[config.mk]
export PLATFORM = ihp-sg13g2
export DESIGN_NAME = pcd8544_spi_tx
export DESIGN_NICKNAME = d
export VERILOG_FILES = /design/src/rtl/pcd8544_pkg.sv /design/src/rtl/spi_tick_gen.sv /design/src/rtl/pcd8544_spi_tx.sv
export SDC_FILE = /design/constraint.sdc
export NUM_CORES = 1
export LEC_CHECK = 0
export BUFFER_PORTS_ARGS = -buffer_cell sg13g2_buf_2
export CORE_AREA = 18 18 106 174
export DETAILED_ROUTE_END_ITERATION = 12
export DIE_AREA = 0 0 124 192
export PLACE_DENSITY_LB_ADDON = 0.05
export SYNTH_ARGS = -nofsm -noshare
export SYNTH_HDL_FRONTEND = slang
export SYNTH_SLANG_ARGS = --single-unit
[constraint.sdc]
create_clock -name clock -period 2.6 [get_ports clock]
set_input_delay 0 -clock clock [delete_from_list [all_inputs] [get_ports clock]]
set_output_delay 0 -clock clock [all_outputs]
set_load 0.05 [all_outputs]
[src/rtl/pcd8544_pkg.sv]
// rtl/pcd8544_pkg.sv - state encoding, timing defaults and PCD8544 command bytes
package pcd8544_pkg;

  typedef enum logic [2:0] {
    LCD_RST,
    IDLE,
    LOAD,
    SHIFT,
    DONE,
    GAP
  } state_t;

  localparam int DEF_RST_CYCLES = 16;
  localparam int DEF_GAP_CYCLES = 2;

  localparam logic [7:0] CMD_FUNC_EXT    = 8'h21;
  localparam logic [7:0] CMD_SET_VOP     = 8'h90;
  localparam logic [7:0] CMD_FUNC_BASIC  = 8'h20;
  localparam logic [7:0] CMD_DISP_NORMAL = 8'h0C;
  localparam logic [7:0] CMD_SET_X_BASE  = 8'h80;
  localparam logic [7:0] CMD_SET_Y_BASE  = 8'h40;

  // A zero divider would stall the tick generator, so it runs at the fastest rate.
  function automatic logic [15:0] half_period(input logic [15:0] div);
    return (div == 16'd0) ? 16'd1 : div;
  endfunction

endpackage

[src/rtl/spi_tick_gen.sv]
// rtl/spi_tick_gen.sv - half-period tick generator for the SPI serial clock
module spi_tick_gen (
  input  logic        clock,
  input  logic        Reset,
  input  logic        en,
  input  logic [15:0] half,
  output logic        tick
);

  logic [15:0] cnt;

  assign tick = en && (cnt == half - 16'd1);

  always_ff @(posedge clock) begin
    if (Reset || !en || tick) begin
      cnt <= '0;
    end else begin
      cnt <= cnt + 16'd1;
    end
  end

endmodule

[src/rtl/pcd8544_spi_tx.sv]
// rtl/pcd8544_spi_tx.sv - PCD8544 LCD serial transmitter (SPI mode 0, MSB first)
module pcd8544_spi_tx
  import pcd8544_pkg::*;
#(
  parameter int RST_CYCLES = DEF_RST_CYCLES,
  parameter int GAP_CYCLES = DEF_GAP_CYCLES
) (
  input  logic        clock,
  input  logic        Reset,
  input  logic [7:0]  data_in,
  input  logic        start,
  input  logic        command,
  input  logic [15:0] div_factor,
  output logic        mosi,
  output logic        sclk,
  output logic        sce,
  output logic        dc,
  output logic        rst,
  output logic        busy,
  output logic        avail
);

  localparam logic [15:0] RST_LAST = 16'(RST_CYCLES - 1);

  state_t      state;
  logic [15:0] cnt;
  logic [15:0] half;
  logic [7:0]  shreg;
  logic [2:0]  bit_cnt;
  logic        tick;
  logic        shift_en;
  logic        gap_last;
  logic        take;

  // The LOAD cycle is the first cycle of the first low half-period, which
  // keeps a byte at exactly sixteen half-periods from LOAD to DONE.
  assign shift_en = (state == LOAD) || (state == SHIFT);
  assign gap_last = (int'(cnt) >= GAP_CYCLES - 1);
  assign take     = start && ((state == IDLE) || ((state == GAP) && gap_last));

  spi_tick_gen u_tick_gen (
    .clock (clock),
    .Reset (Reset),
    .en    (shift_en),
    .half  (half),
    .tick  (tick)
  );

  always_ff @(posedge clock) begin
    if (Reset) begin
      state   <= LCD_RST;
      mosi    <= 1'b0;
      sclk    <= 1'b0;
      sce     <= 1'b1;
      dc      <= 1'b0;
      rst     <= 1'b0;
      busy    <= 1'b1;
      avail   <= 1'b0;
      cnt     <= '0;
      bit_cnt <= '0;
      shreg   <= '0;
      half    <= 16'd1;
    end else begin
      avail <= 1'b0;
      case (state)
        LCD_RST: begin
          // rst rises after the hold; busy drops one cycle later on entering IDLE.
          if (!rst) begin
            if (cnt == RST_LAST) rst <= 1'b1;
            cnt <= cnt + 16'd1;
          end else begin
            state <= IDLE;
            busy  <= 1'b0;
          end
        end
        IDLE: begin
          sce  <= 1'b1;
          sclk <= 1'b0;
          if (start) state <= LOAD;
        end
        LOAD, SHIFT: begin
          state <= SHIFT;
          if (tick) begin
            if (!sclk) begin
              sclk <= 1'b1;
            end else begin
              sclk <= 1'b0;
              if (bit_cnt == 3'd7) begin
                state <= DONE;
                avail <= 1'b1;
                mosi  <= 1'b0;
              end else begin
                bit_cnt <= bit_cnt + 3'd1;
                mosi    <= shreg[6];
                shreg   <= {shreg[6:0], 1'b0};
              end
            end
          end
        end
        DONE: begin
          state <= GAP;
          cnt   <= '0;
        end
        GAP: begin
          if (gap_last) begin
            if (start) begin
              state <= LOAD;
            end else begin
              state <= IDLE;
              sce   <= 1'b1;
              busy  <= 1'b0;
            end
          end else begin
            cnt <= cnt + 16'd1;
          end
        end
        default: state <= LCD_RST;
      endcase

      // Byte latch on entry to LOAD so LOAD already presents sce low and bit 7.
      if (take) begin
        shreg   <= data_in;
        dc      <= command;
        half    <= half_period(div_factor);
        sce     <= 1'b0;
        mosi    <= data_in[7];
        bit_cnt <= '0;
        busy    <= 1'b1;
      end
    end
  end

endmodule
==> impl_metrics.ini, run 1 <==
[worst_setup_path]
slowest_delay_ns = 0.38
crit_path_end_kind = flop
cpMaxStageDelayCell = dlygate4sd3_1
crit_required_ns = 2.77
worstPathCellList = nor4_2 > nand3b_1 > or3_2 > xnor2_1 > nand4_1 > nor3_2 > a21o_1 > a21oi_1 > dlygate4sd3_1
path_max_fanout = 7
cp_data_arrival_time_ns = 2.39
critical_path_class = flop to flop
crit_path_start_kind = flop

[sta]
rsz0062_at_grt = false
layout_min_cycle_time_ns = 2.21
fin_ws_ns = 0.388
slew_headroom = 0.862
finalSetupViolCount = 0
finalHoldViolCount = 0
clock_skew_ns = 0.00674
worst_pin_slew_ns = 0.347
slew_viol_final = 0
drv_fanout = 1
max_freq_ghz = 0.452
fin_setup_tns_ns = 0
post-route-period-util = 0.851

[power]
p_clk_frac = 0.468
p_per_area_mw_per_mm2 = 307
swShare = 0.148
p_comb_frac = 0.026
seqPwrFrac = 0.506
intPower_mw = 2.39
ir_worst_vdd_v = 0.00502
p_leak_nw = 330
p_sw_mw = 0.415

[run]
maxCapViolations = 0

[status]
violations = fanout limit
outcome = finished, violations left

[layout]
post-route-util = 0.673
final_cells = 611
seq_area_mm2 = 0.00333
drive_gt1_frac = 0.0949
nets = 629
antenna_cells = 0
fillers = 665
multi_input_area_mm2 = 0.00346
synthToLayoutAreaGrowth_pct = 27.2

[synthesis]
yosysTopAreaCellShare = 0.465
ys_ff_latch = 68
synthSimpleGateAreaFrac = 0.302
synth-warning-count = 1
muxShareOfSynthArea = 0.00759
synth_compound_area_frac = 0.0939
synth.distinct_cells = 35
ys_seq_area_frac = 0.465
synth_area_leaders = dfrbpq_1, nand2_1, xor2_1, nor2_1, a21oi_1
postSynthCellCount = 463
synth_comb_area_leader = simple AND/OR/NAND/NOR gates
synth_xor_xnor_area_share = 0.0790
avgSynthCellArea_um2 = 15.5
synth.largest_area_cell = dfrbpq_1
netlist_area_mm2 = 0.00717

[routing]
routed_wl_um = 13200
post-route-drc-count = 0
final_antenna_net_count = 0
vias = 3446
vias_per_cell = 5.64
drt-initial-drc-count = 191
wl_per_cell_um = 21.5
first_pass_iters = 4

[die]
die_width_um = 124
rows = 41
die_area_mm2 = 0.0238
start_util = 0.529
coreArea_mm2 = 0.0135
die_y_um = 192
num_io_pins = 35
taps = 0

[grt]
grt_overflow = 0
grt.total_usage = 0.0808
grt_start_max_net_pins = 17
grt_pass1_vias = 3371
antenna_found_initial = 0
grt_pass1_wl_um = 21400

[placement]
place_ws_ns = 0.430
dp.cells = 554
dp_hpwl_um = 9810
io_buffers = 34
gp_congestion = 0.498

[cts]
cts_root_buffer = buf_8
clk_path_buf_depth = 2
clkTransAtPathRegs_ns = 0.03
clk_latency_ns = 0.30
numCtsBuffers = 17
hold_buffers = 28
htreeDepth = 4
cts_setup_buffers = 0
clkSinkCount = 68
cts_tree = built
cts.repair.resized = 0

[hold_path]
hold_path_class = primary input to flop
==> sequential cells by signal, indices dropped and copies added, names as in the netlist <==
| register | cells |
|---|---|
| state | 3 |
| u_tick_gen.cnt | 16 |
| sclk | 1 |
| sce | 1 |
| avail | 1 |
| dc | 1 |
| rst | 1 |
| half | 16 |
| cnt | 16 |
| busy | 1 |
| bit_cnt | 3 |
| shreg | 7 |
| mosi | 1 |
==> per-stage QoR <==
step	power, mW	hold slack, ns	area, um^2
2_1_floorplan	1.45	0.106	7650
3_3_place_gp	1.47	0.175	7850
3_5_place_dp	1.47	0.179	7850
4_1_cts	2.82	0.242	9120
5_1_grt	2.88	0.253	9120
6_report	2.80	0.263	9120
==> cell usage after synthesis <==
cell type,number
a22oi_1,4
mux2_1,3
nand3_1,15
xnor2_1,15
a21oi_2,1
and2_1,12
xor2_1,24
o21ai_1,11
nand3b_1,8
nor3_1,14
nand2_2,1
or2_1,3
tiehi,1
or4_1,1
dfrbpq_1,68
inv_1,18
or3_1,2
nand2_1,63
buf_2,3
buf_8,2
nor2b_1,17
or3_2,1
a221oi_1,7
buf_4,1
nor4_1,18
nor3_2,1
nor4_2,3
and3_1,6
nand2b_1,9
nand4_1,9
a21o_1,9
buf_1,25
and4_1,8
nor2_1,47
a21oi_1,33
==> layer usage <==
| metal | vias up | wire (um) | global-route usage |
|---|---|---|---|
| Metal1 | 1852 | - | - |
| Metal2 | 1516 | 8250 | 0.250 |
| Metal3 | 76 | 4510 | 0.0949 |
| Metal4 | 2 | 395 | 0 |
| Metal5 | - | 1 | 0 |
==> cell type report <==
cell class	instances	share of cell area
Sequential cell	68	0.365
Inverter	18	0.0107
Tie cell	68	0.0541
Timing Repair Buffer	83	0.101
Clock inverter	12	0.00716
Multi-Input combinational cell	345	0.380
Clock buffer	17	0.0822
==> critical path: cells and delay by family (launching register included) <==
kind                      cells  cell delay (ns)
buffers and inverters         1             0.38
and+or+nand+nor               5             1.21
AOI/OAI and AO/OA             2             0.22
DFF                           1             0.21
xor gates and xnor gates      1             0.08
==> layout by cell type (no fill, tap or decap), types with 2 or more instances in the layout <==
cell	n
mux2_1	3
xnor2_1	15
nand3b_1	8
nor4_1	18
nand2b_1	9
a21oi_1	33
a221oi_1	7
xor2_1	24
or3_1	2
dfrbpq_1	68
or2_1	3
a22oi_1	4
inv_1	30
nor3_1	14
o21ai_1	11
tiehi	68
and2_1	12
nand4_1	9
nor4_2	3
a21o_1	9
nand2_1	63
and3_1	6
buf_16	16
buf_1	21
dlygate4sd3_1	28
and4_1	8
nor2b_1	17
buf_2	34
nand3_1	15
nor2_1	47
==> power groups by stage <==
stage	registers, mW	clock network, mW	logic [mW]
final	1.42	1.31	0.0732
after global placement	1.43	0	0.0450
after global routing	1.42	1.38	0.0795
after floorplan	1.43	0	0.0254
after detailed placement	1.43	0	0.0453
after CTS	1.42	1.33	0.0699
==> path summary, 6_finish.rpt <==
check	startpoint	to	slack, ns	cells past startpoint
max reg2reg	half[0]	shreg[0]	0.39	9
min	Reset	rst	0.26	3
min reg2reg	busy	busy	0.31	2
max	half[0]	shreg[0]	0.39	9
==> logic make-up (layout without fill, tap and decap cells) <==
logic type	count (synthesis)	after routing
mux	3	3
buf+inv	49	130
flops	68	68
other cells	1	68
xor+xnor	39	39
compound gates	65	65
simple gates	238	238
(Power assumes the default switching activity.)
==> run 2, diff against run 1 <==
--- a/config.mk
+++ b/config.mk
@@ -6,10 +6,11 @@
 export NUM_CORES = 1
 export LEC_CHECK = 0
 export BUFFER_PORTS_ARGS = -buffer_cell sg13g2_buf_2
-export CORE_AREA = 18 18 106 174
+export CORE_AREA = 18 18 107 176
 export DETAILED_ROUTE_END_ITERATION = 12
-export DIE_AREA = 0 0 124 192
+export DIE_AREA = 0 0 125 194
 export PLACE_DENSITY_LB_ADDON = 0.05
 export SYNTH_ARGS = -nofsm -noshare
 export SYNTH_HDL_FRONTEND = slang
+export SYNTH_HIERARCHICAL = 1
 export SYNTH_SLANG_ARGS = --single-unit
==> run 2 against run 1 <==
Effect of this change: the run still ends with fanout limit unresolved; critical path depth increased by 2; combinational power decreased by 1%; critical endpoint is now shreg[3]; synthesized area increased by 3.7%; worst hold slack got worse by 0.25 ns; largest power group unchanged; total power decreased by 0.17%.
==> impl_metrics.ini, run 2 <==
[hold_path]
hold_path_class = primary input to flop
min_path_cells = 3
hold_end = sce
hold_start = Reset

[routing]
final_antenna_net_count = 0
wl_per_cell_um = 23.1
drt-metal2-wl_um = 8450
route.metal4.wl_um = 1140
vias = 3682
metal3RoutedLength_um = 4850
vias_per_cell = 5.88
drt-initial-drc-count = 252
first_pass_iters = 4
routed_wl_um = 14400
post-route-drc-count = 0

[cts]
clk_path_buf_depth = 2
htreeDepth = 4
cts.repair.resized = 0
cts_tree = built
clkTransAtPathRegs_ns = 0.03
clk_latency_ns = 0.29
numCtsBuffers = 17
cts_root_buffer = buf_8
clkSinkCount = 68

[synthesis]
synth_common_cells = nand2_1, dfrbpq_1, nor2_1
avgSynthCellArea_um2 = 15.8
yosys_most_used_dff = dfrbpq_1
synth.largest_area_cell = dfrbpq_1
synth.distinct_cells = 36
post-synth-top-count-cell = nand2_1
synth_area_leaders = dfrbpq_1, nand2_1, a21oi_1, nor2_1, xnor2_1
ys_ff_latch = 68
ys_seq_area_frac = 0.448
synth-warning-count = 4
netlist_area_mm2 = 0.00744
postSynthCellCount = 470
yosysTopAreaCellShare = 0.448

[worst_setup_path]
cpMaxStageDelayCell = nor4_1
r2r_cells = 11
slowest_delay_ns = 0.29
path_max_fanout = 8
crit_path_end_kind = flop
crit_required_ns = 2.76
r2r_end = shreg[3]
worstPathCellList = nor4_1 > nand4_1 > nor4_1 > nor3_1 > nor2_1 > and4_1 > and2_1 > nand3b_1 > mux2_1 > nor2_1 > nor3_1
cp_data_arrival_time_ns = 2.45
reg2reg_slack_ns = 0.31
crit_path_start_kind = flop
critical_path_class = flop to flop
timing.rr.start = half[7]

[placement]
io_buffers = 34
gp_congestion = 0.512
dp_hpwl_um = 11000
dp.cells = 572
place_ws_ns = 0.343
placed_area_mm2 = 0.00814

[grt]
grt_start_max_net_pins = 17
grt_overflow = 0
grt_pass1_vias = 3533
grt_pass1_wl_um = 22900
antenna_found_initial = 0
grt.total_usage = 0.0867

[die]
die_area_mm2 = 0.0243
die_y_um = 194
num_io_pins = 35
rows = 41
taps = 0
die_width_um = 125
start_util = 0.543
coreArea_mm2 = 0.0137

[layout]
final_cells = 626
drive_gt1_frac = 0.123
final_common_cell = nand2_1
reg_top3 = cnt (16), half (16), u_tick_gen/cnt (16)
fin_area_mm2 = 0.00936
synthToLayoutAreaGrowth_pct = 25.9
nets = 644
final_cell_mix = nand2_1, dfrbpq_1, tiehi
post-route-util = 0.684
antenna_cells = 0

[sta]
slew_headroom = 0.824
fin_ws_ns = 0.310
rsz0062_at_grt = false
layout_min_cycle_time_ns = 2.29
drv_fanout = 1
worst_pin_slew_ns = 0.441
slew_viol_final = 0
finalHoldViolCount = 0
finalSetupViolCount = 0
fin_setup_tns_ns = 0
clock_skew_ns = 0.00443
post-route-period-util = 0.881
hold-worst-slack_ns = 0.0176
max_freq_ghz = 0.437

[power]
p_per_area_mw_per_mm2 = 299
power_mw = 2.80
ir_worst_vdd_v = 0.00350
p_leak_nw = 323

[run]
maxCapViolations = 0

[status]
outcome = finished, violations left
violations = fanout limit
[run 2: cell count changes in the layout (fill, tap and decap cells not counted), sizes merged, moves of 7 or more]
cell,previous run,this run
a21oi,34,49
xor2,24,13
nor2b,17,7
o21ai,11,20
a21o,9,2
nand2,64,71
[run 2: cell type report]
type	instances	area (um^2)
tie cells	68	494
repair buffers	80	876
clock inverters	12	65.3
multi-input cells	365	3760
fillers	694	4320
flip-flops and latches	68	3330
clock buffers	17	749
inverters	16	87.1
[run 2: cell families (layout without fill, tap and decap cells)]
group | Yosys count | count (layout) | share of synthesized area
flip-flops | 68 | 68 | 0.448
XOR/XNOR | 34 | 34 | 0.0664
AO/OA/AOI/OAI | 80 | 80 | 0.111
buffers and inverters | 35 | 125 | 0.0444
multiplexers | 10 | 10 | 0.0273
other | 2 | 68 | 0.00195
AND/OR/NAND/NOR | 241 | 241 | 0.301
[run 2: critical path: cells and delay by family (launching register included)]
family	cells	cell delay, ns
flops	1	0.23
simple gates	10	1.71
mux	1	0.20
[run 2: worst max-delay path by stage]
stage | start | end | slack [ns] | depth (start not counted)
2_1_floorplan | half[7] | shreg[4] | 0.74 | 12
3_3_place_gp | half[7] | shreg[3] | 0.43 | 11
3_5_place_dp | half[7] | shreg[2] | 0.34 | 11
4_1_cts | half[7] | shreg[2] | 0.33 | 11
5_1_grt | half[7] | shreg[3] | 0.06 | 11
6_report | half[7] | shreg[3] | 0.31 | 11
[run 2: routing by layer]
metal	vias to the layer above	GRT usage	part of all wire
Metal1	1920	-	-
Metal2	1642	0.261	0.59
Metal3	120	0.102	0.34
Metal4	0	0.00711	0.079
Metal5	-	0	0
[run 2: timing repair]
action,CTS,global route
hold endpoints to repair,25,0
hold buffers,25,0
setup buffers,0,0
[run 2: power breakdown]
part | internal [mW] | switching [mW]
clock network | 0.933 | 0.375
logic | 0.0376 | 0.0346
registers | 1.41 | 0.00292
==> run 3, diff against run 2 <==
--- a/config.mk
+++ b/config.mk
@@ -5,10 +5,11 @@
 export SDC_FILE = /design/constraint.sdc
 export NUM_CORES = 1
 export LEC_CHECK = 0
-export BUFFER_PORTS_ARGS = -buffer_cell sg13g2_buf_2
 export CORE_AREA = 18 18 107 176
 export DETAILED_ROUTE_END_ITERATION = 12
 export DIE_AREA = 0 0 125 194
+export DONT_BUFFER_PORTS = 1
+export GPL_ROUTABILITY_DRIVEN = 0
 export PLACE_DENSITY_LB_ADDON = 0.05
 export SYNTH_ARGS = -nofsm -noshare
 export SYNTH_HDL_FRONTEND = slang
==> run 3 against run 2 <==
Effect of this change: the run still ends with fanout limit unresolved; sequential cell count did not move; via count is 2.8% lower; die area unchanged; cell count shrank 5.3%; fmax down 0.98%; clock skew is 0.0013 ns higher; total power about the same; global-route usage rose by 0.063 points; wire length grew 1.5%; sequential power hardly changed; cell area is 3.1% lower; critical endpoint is now shreg[4]; highest routed layer unchanged.
==> impl_metrics.ini, run 3 (synthesis gave the netlist of run 2 again) <==
[status]
outcome = finished, violations left
violations = fanout limit

[layout]
fin_area_mm2 = 0.00907
reg_top3 = cnt (16), half (16), u_tick_gen/cnt (16)
drive_gt1_frac = 0.0708
synthToLayoutAreaGrowth_pct = 22.0
nets = 611
fillers = 682
final_cell_mix = nand2_1, dfrbpq_1, tiehi
antenna_cells = 0
final_common_cell = nand2_1

[sta]
finalSetupViolCount = 0
worst_pin_slew_ns = 0.428
fin_setup_tns_ns = 0
post-route-period-util = 0.889
max_freq_ghz = 0.432
drv_fanout = 1
finalHoldViolCount = 0
rsz0062_at_grt = false
slew_viol_final = 0
layout_min_cycle_time_ns = 2.31
slew_headroom = 0.829
clock_skew_ns = 0.00575

[cts]
htreeDepth = 4
cts_tree = built
cts_root_buffer = buf_8
clk_latency_ns = 0.29
numCtsBuffers = 17
clkTransAtPathRegs_ns = 0.03
clk_path_buf_depth = 2
clkSinkCount = 68
cts_setup_buffers = 0
cts.repair.resized = 0

[worst_setup_path]
crit_path_end_kind = flop
worstPathCellList = nor4_1 > nand4_1 > nor4_1 > nor3_1 > nor2_1 > and4_1 > and2_1 > nand3b_1 > mux2_1 > nor2_1 > nor3_1
r2r_end = shreg[4]
slowest_delay_ns = 0.31
critical_path_class = flop to flop
timing.rr.start = half[7]
path_buf_inv = 0
cpMaxStageDelayCell = nor4_1
crit_path_start_kind = flop
r2r_cells = 11
cpLargestDelayFamily = simple AND/OR/NAND/NOR gates
critical_path_depth = 11
reg2reg_slack_ns = 0.29
cp_data_arrival_time_ns = 2.47
path_max_fanout = 8
crit_required_ns = 2.76

[hold_path]
min_path_cells = 4
hold_end = shreg[6]
hold_start = start
hold_path_class = primary input to flop

[routing]
post-route-drc-count = 0
final_antenna_net_count = 0
vias_per_cell = 6.04
drt-initial-drc-count = 222
routed_wl_um = 14700
vias = 3580
first_pass_iters = 5
wl_per_cell_um = 24.7

[grt]
grt_pass1_wl_um = 22900
antenna_found_initial = 0
grt_start_max_net_pins = 36
grt_pass1_vias = 3452
grt.total_usage = 0.0873
grt_overflow = 0

[placement]
placed_area_mm2 = 0.00778
dp_hpwl_um = 10700
io_buffers = 0

[die]
num_io_pins = 35
die_area_mm2 = 0.0243
start_util = 0.543
coreArea_mm2 = 0.0137
die_y_um = 194
rows = 41
taps = 0
die_width_um = 125

[power]
p_leak_nw = 341
ir_worst_vdd_v = 0.00497
p_per_area_mw_per_mm2 = 308
power_mw = 2.79

[run]
maxCapViolations = 0
[run 3: cell types whose count changed in the layout (fill, tap and decap cells not counted), sizes merged]
| cell | change |
|---|---|
| buf | -35 |
| dlygate4sd3 | +2 |
[run 3: tightest hold or removal path: stages]
cell and delay [ns]:
nand2_1 0.04, a21oi_1 0.11, nor2_1 0.09, nor3_1 0.04
[run 3: report_power, final]
part	total [mW]	internal, mW	switching (mW)
registers	1.42	1.41	0.00286
clock network	1.32	0.933	0.388
logic	0.0571	0.0283	0.0287
[run 3: stage by stage]
| stage | std cells | setup slack (ns) | hold WS [ns] | util |
|---|---|---|---|---|
| final | 593 | 0.288 | 0.0226 | 0.663 |
| after global routing | 593 | 0.161 | 0.0547 | 0.663 |
| after CTS | 588 | 0.281 | 0.00741 | 0.660 |
| after detailed placement | 532 | 0.365 | 0.0696 | 0.569 |
| after global placement | 532 | 0.412 | 0.0686 | 0.569 |
| after floorplan | 536 | 0.738 | 0.106 | - |
[run 3: how the worst max path moves through the flow]
stage                        from  endpoint  slack, ns
after floorplan           half[7]  shreg[4]       0.74
after global placement    half[7]  shreg[2]       0.41
after detailed placement  half[7]  shreg[2]       0.36
after CTS                 half[7]  shreg[2]       0.28
after global routing      half[7]  shreg[3]       0.16
final                     half[7]  shreg[4]       0.29
[run 3: layer usage]
layer / wire length [um] / track usage / vias to the layer above
Metal4: 1070 / 0.00711 / 0
Metal2: 8490 / 0.260 / 1591
Metal1: - / - / 1853
Metal3: 5100 / 0.104 / 136
Metal5: 0 / 0 / -
[run 3: layout make-up]
type	count	area (um^2)	share of cell area
clock buffers	17	749	0.0826
clock inverters	12	65.3	0.00720
inverters	16	87.1	0.00960
multi-input cells	365	3760	0.415
flip-flops and latches	68	3330	0.367
tie cells	68	494	0.0544
repair buffers	47	586	0.0646
[run 3: what timing repair did]
action | 4_1_cts | 5_1_grt
endpoints found under the setup margin | 0 | 0
endpoints found under the hold margin | 43 | 0
hold buffers | 27 | 0
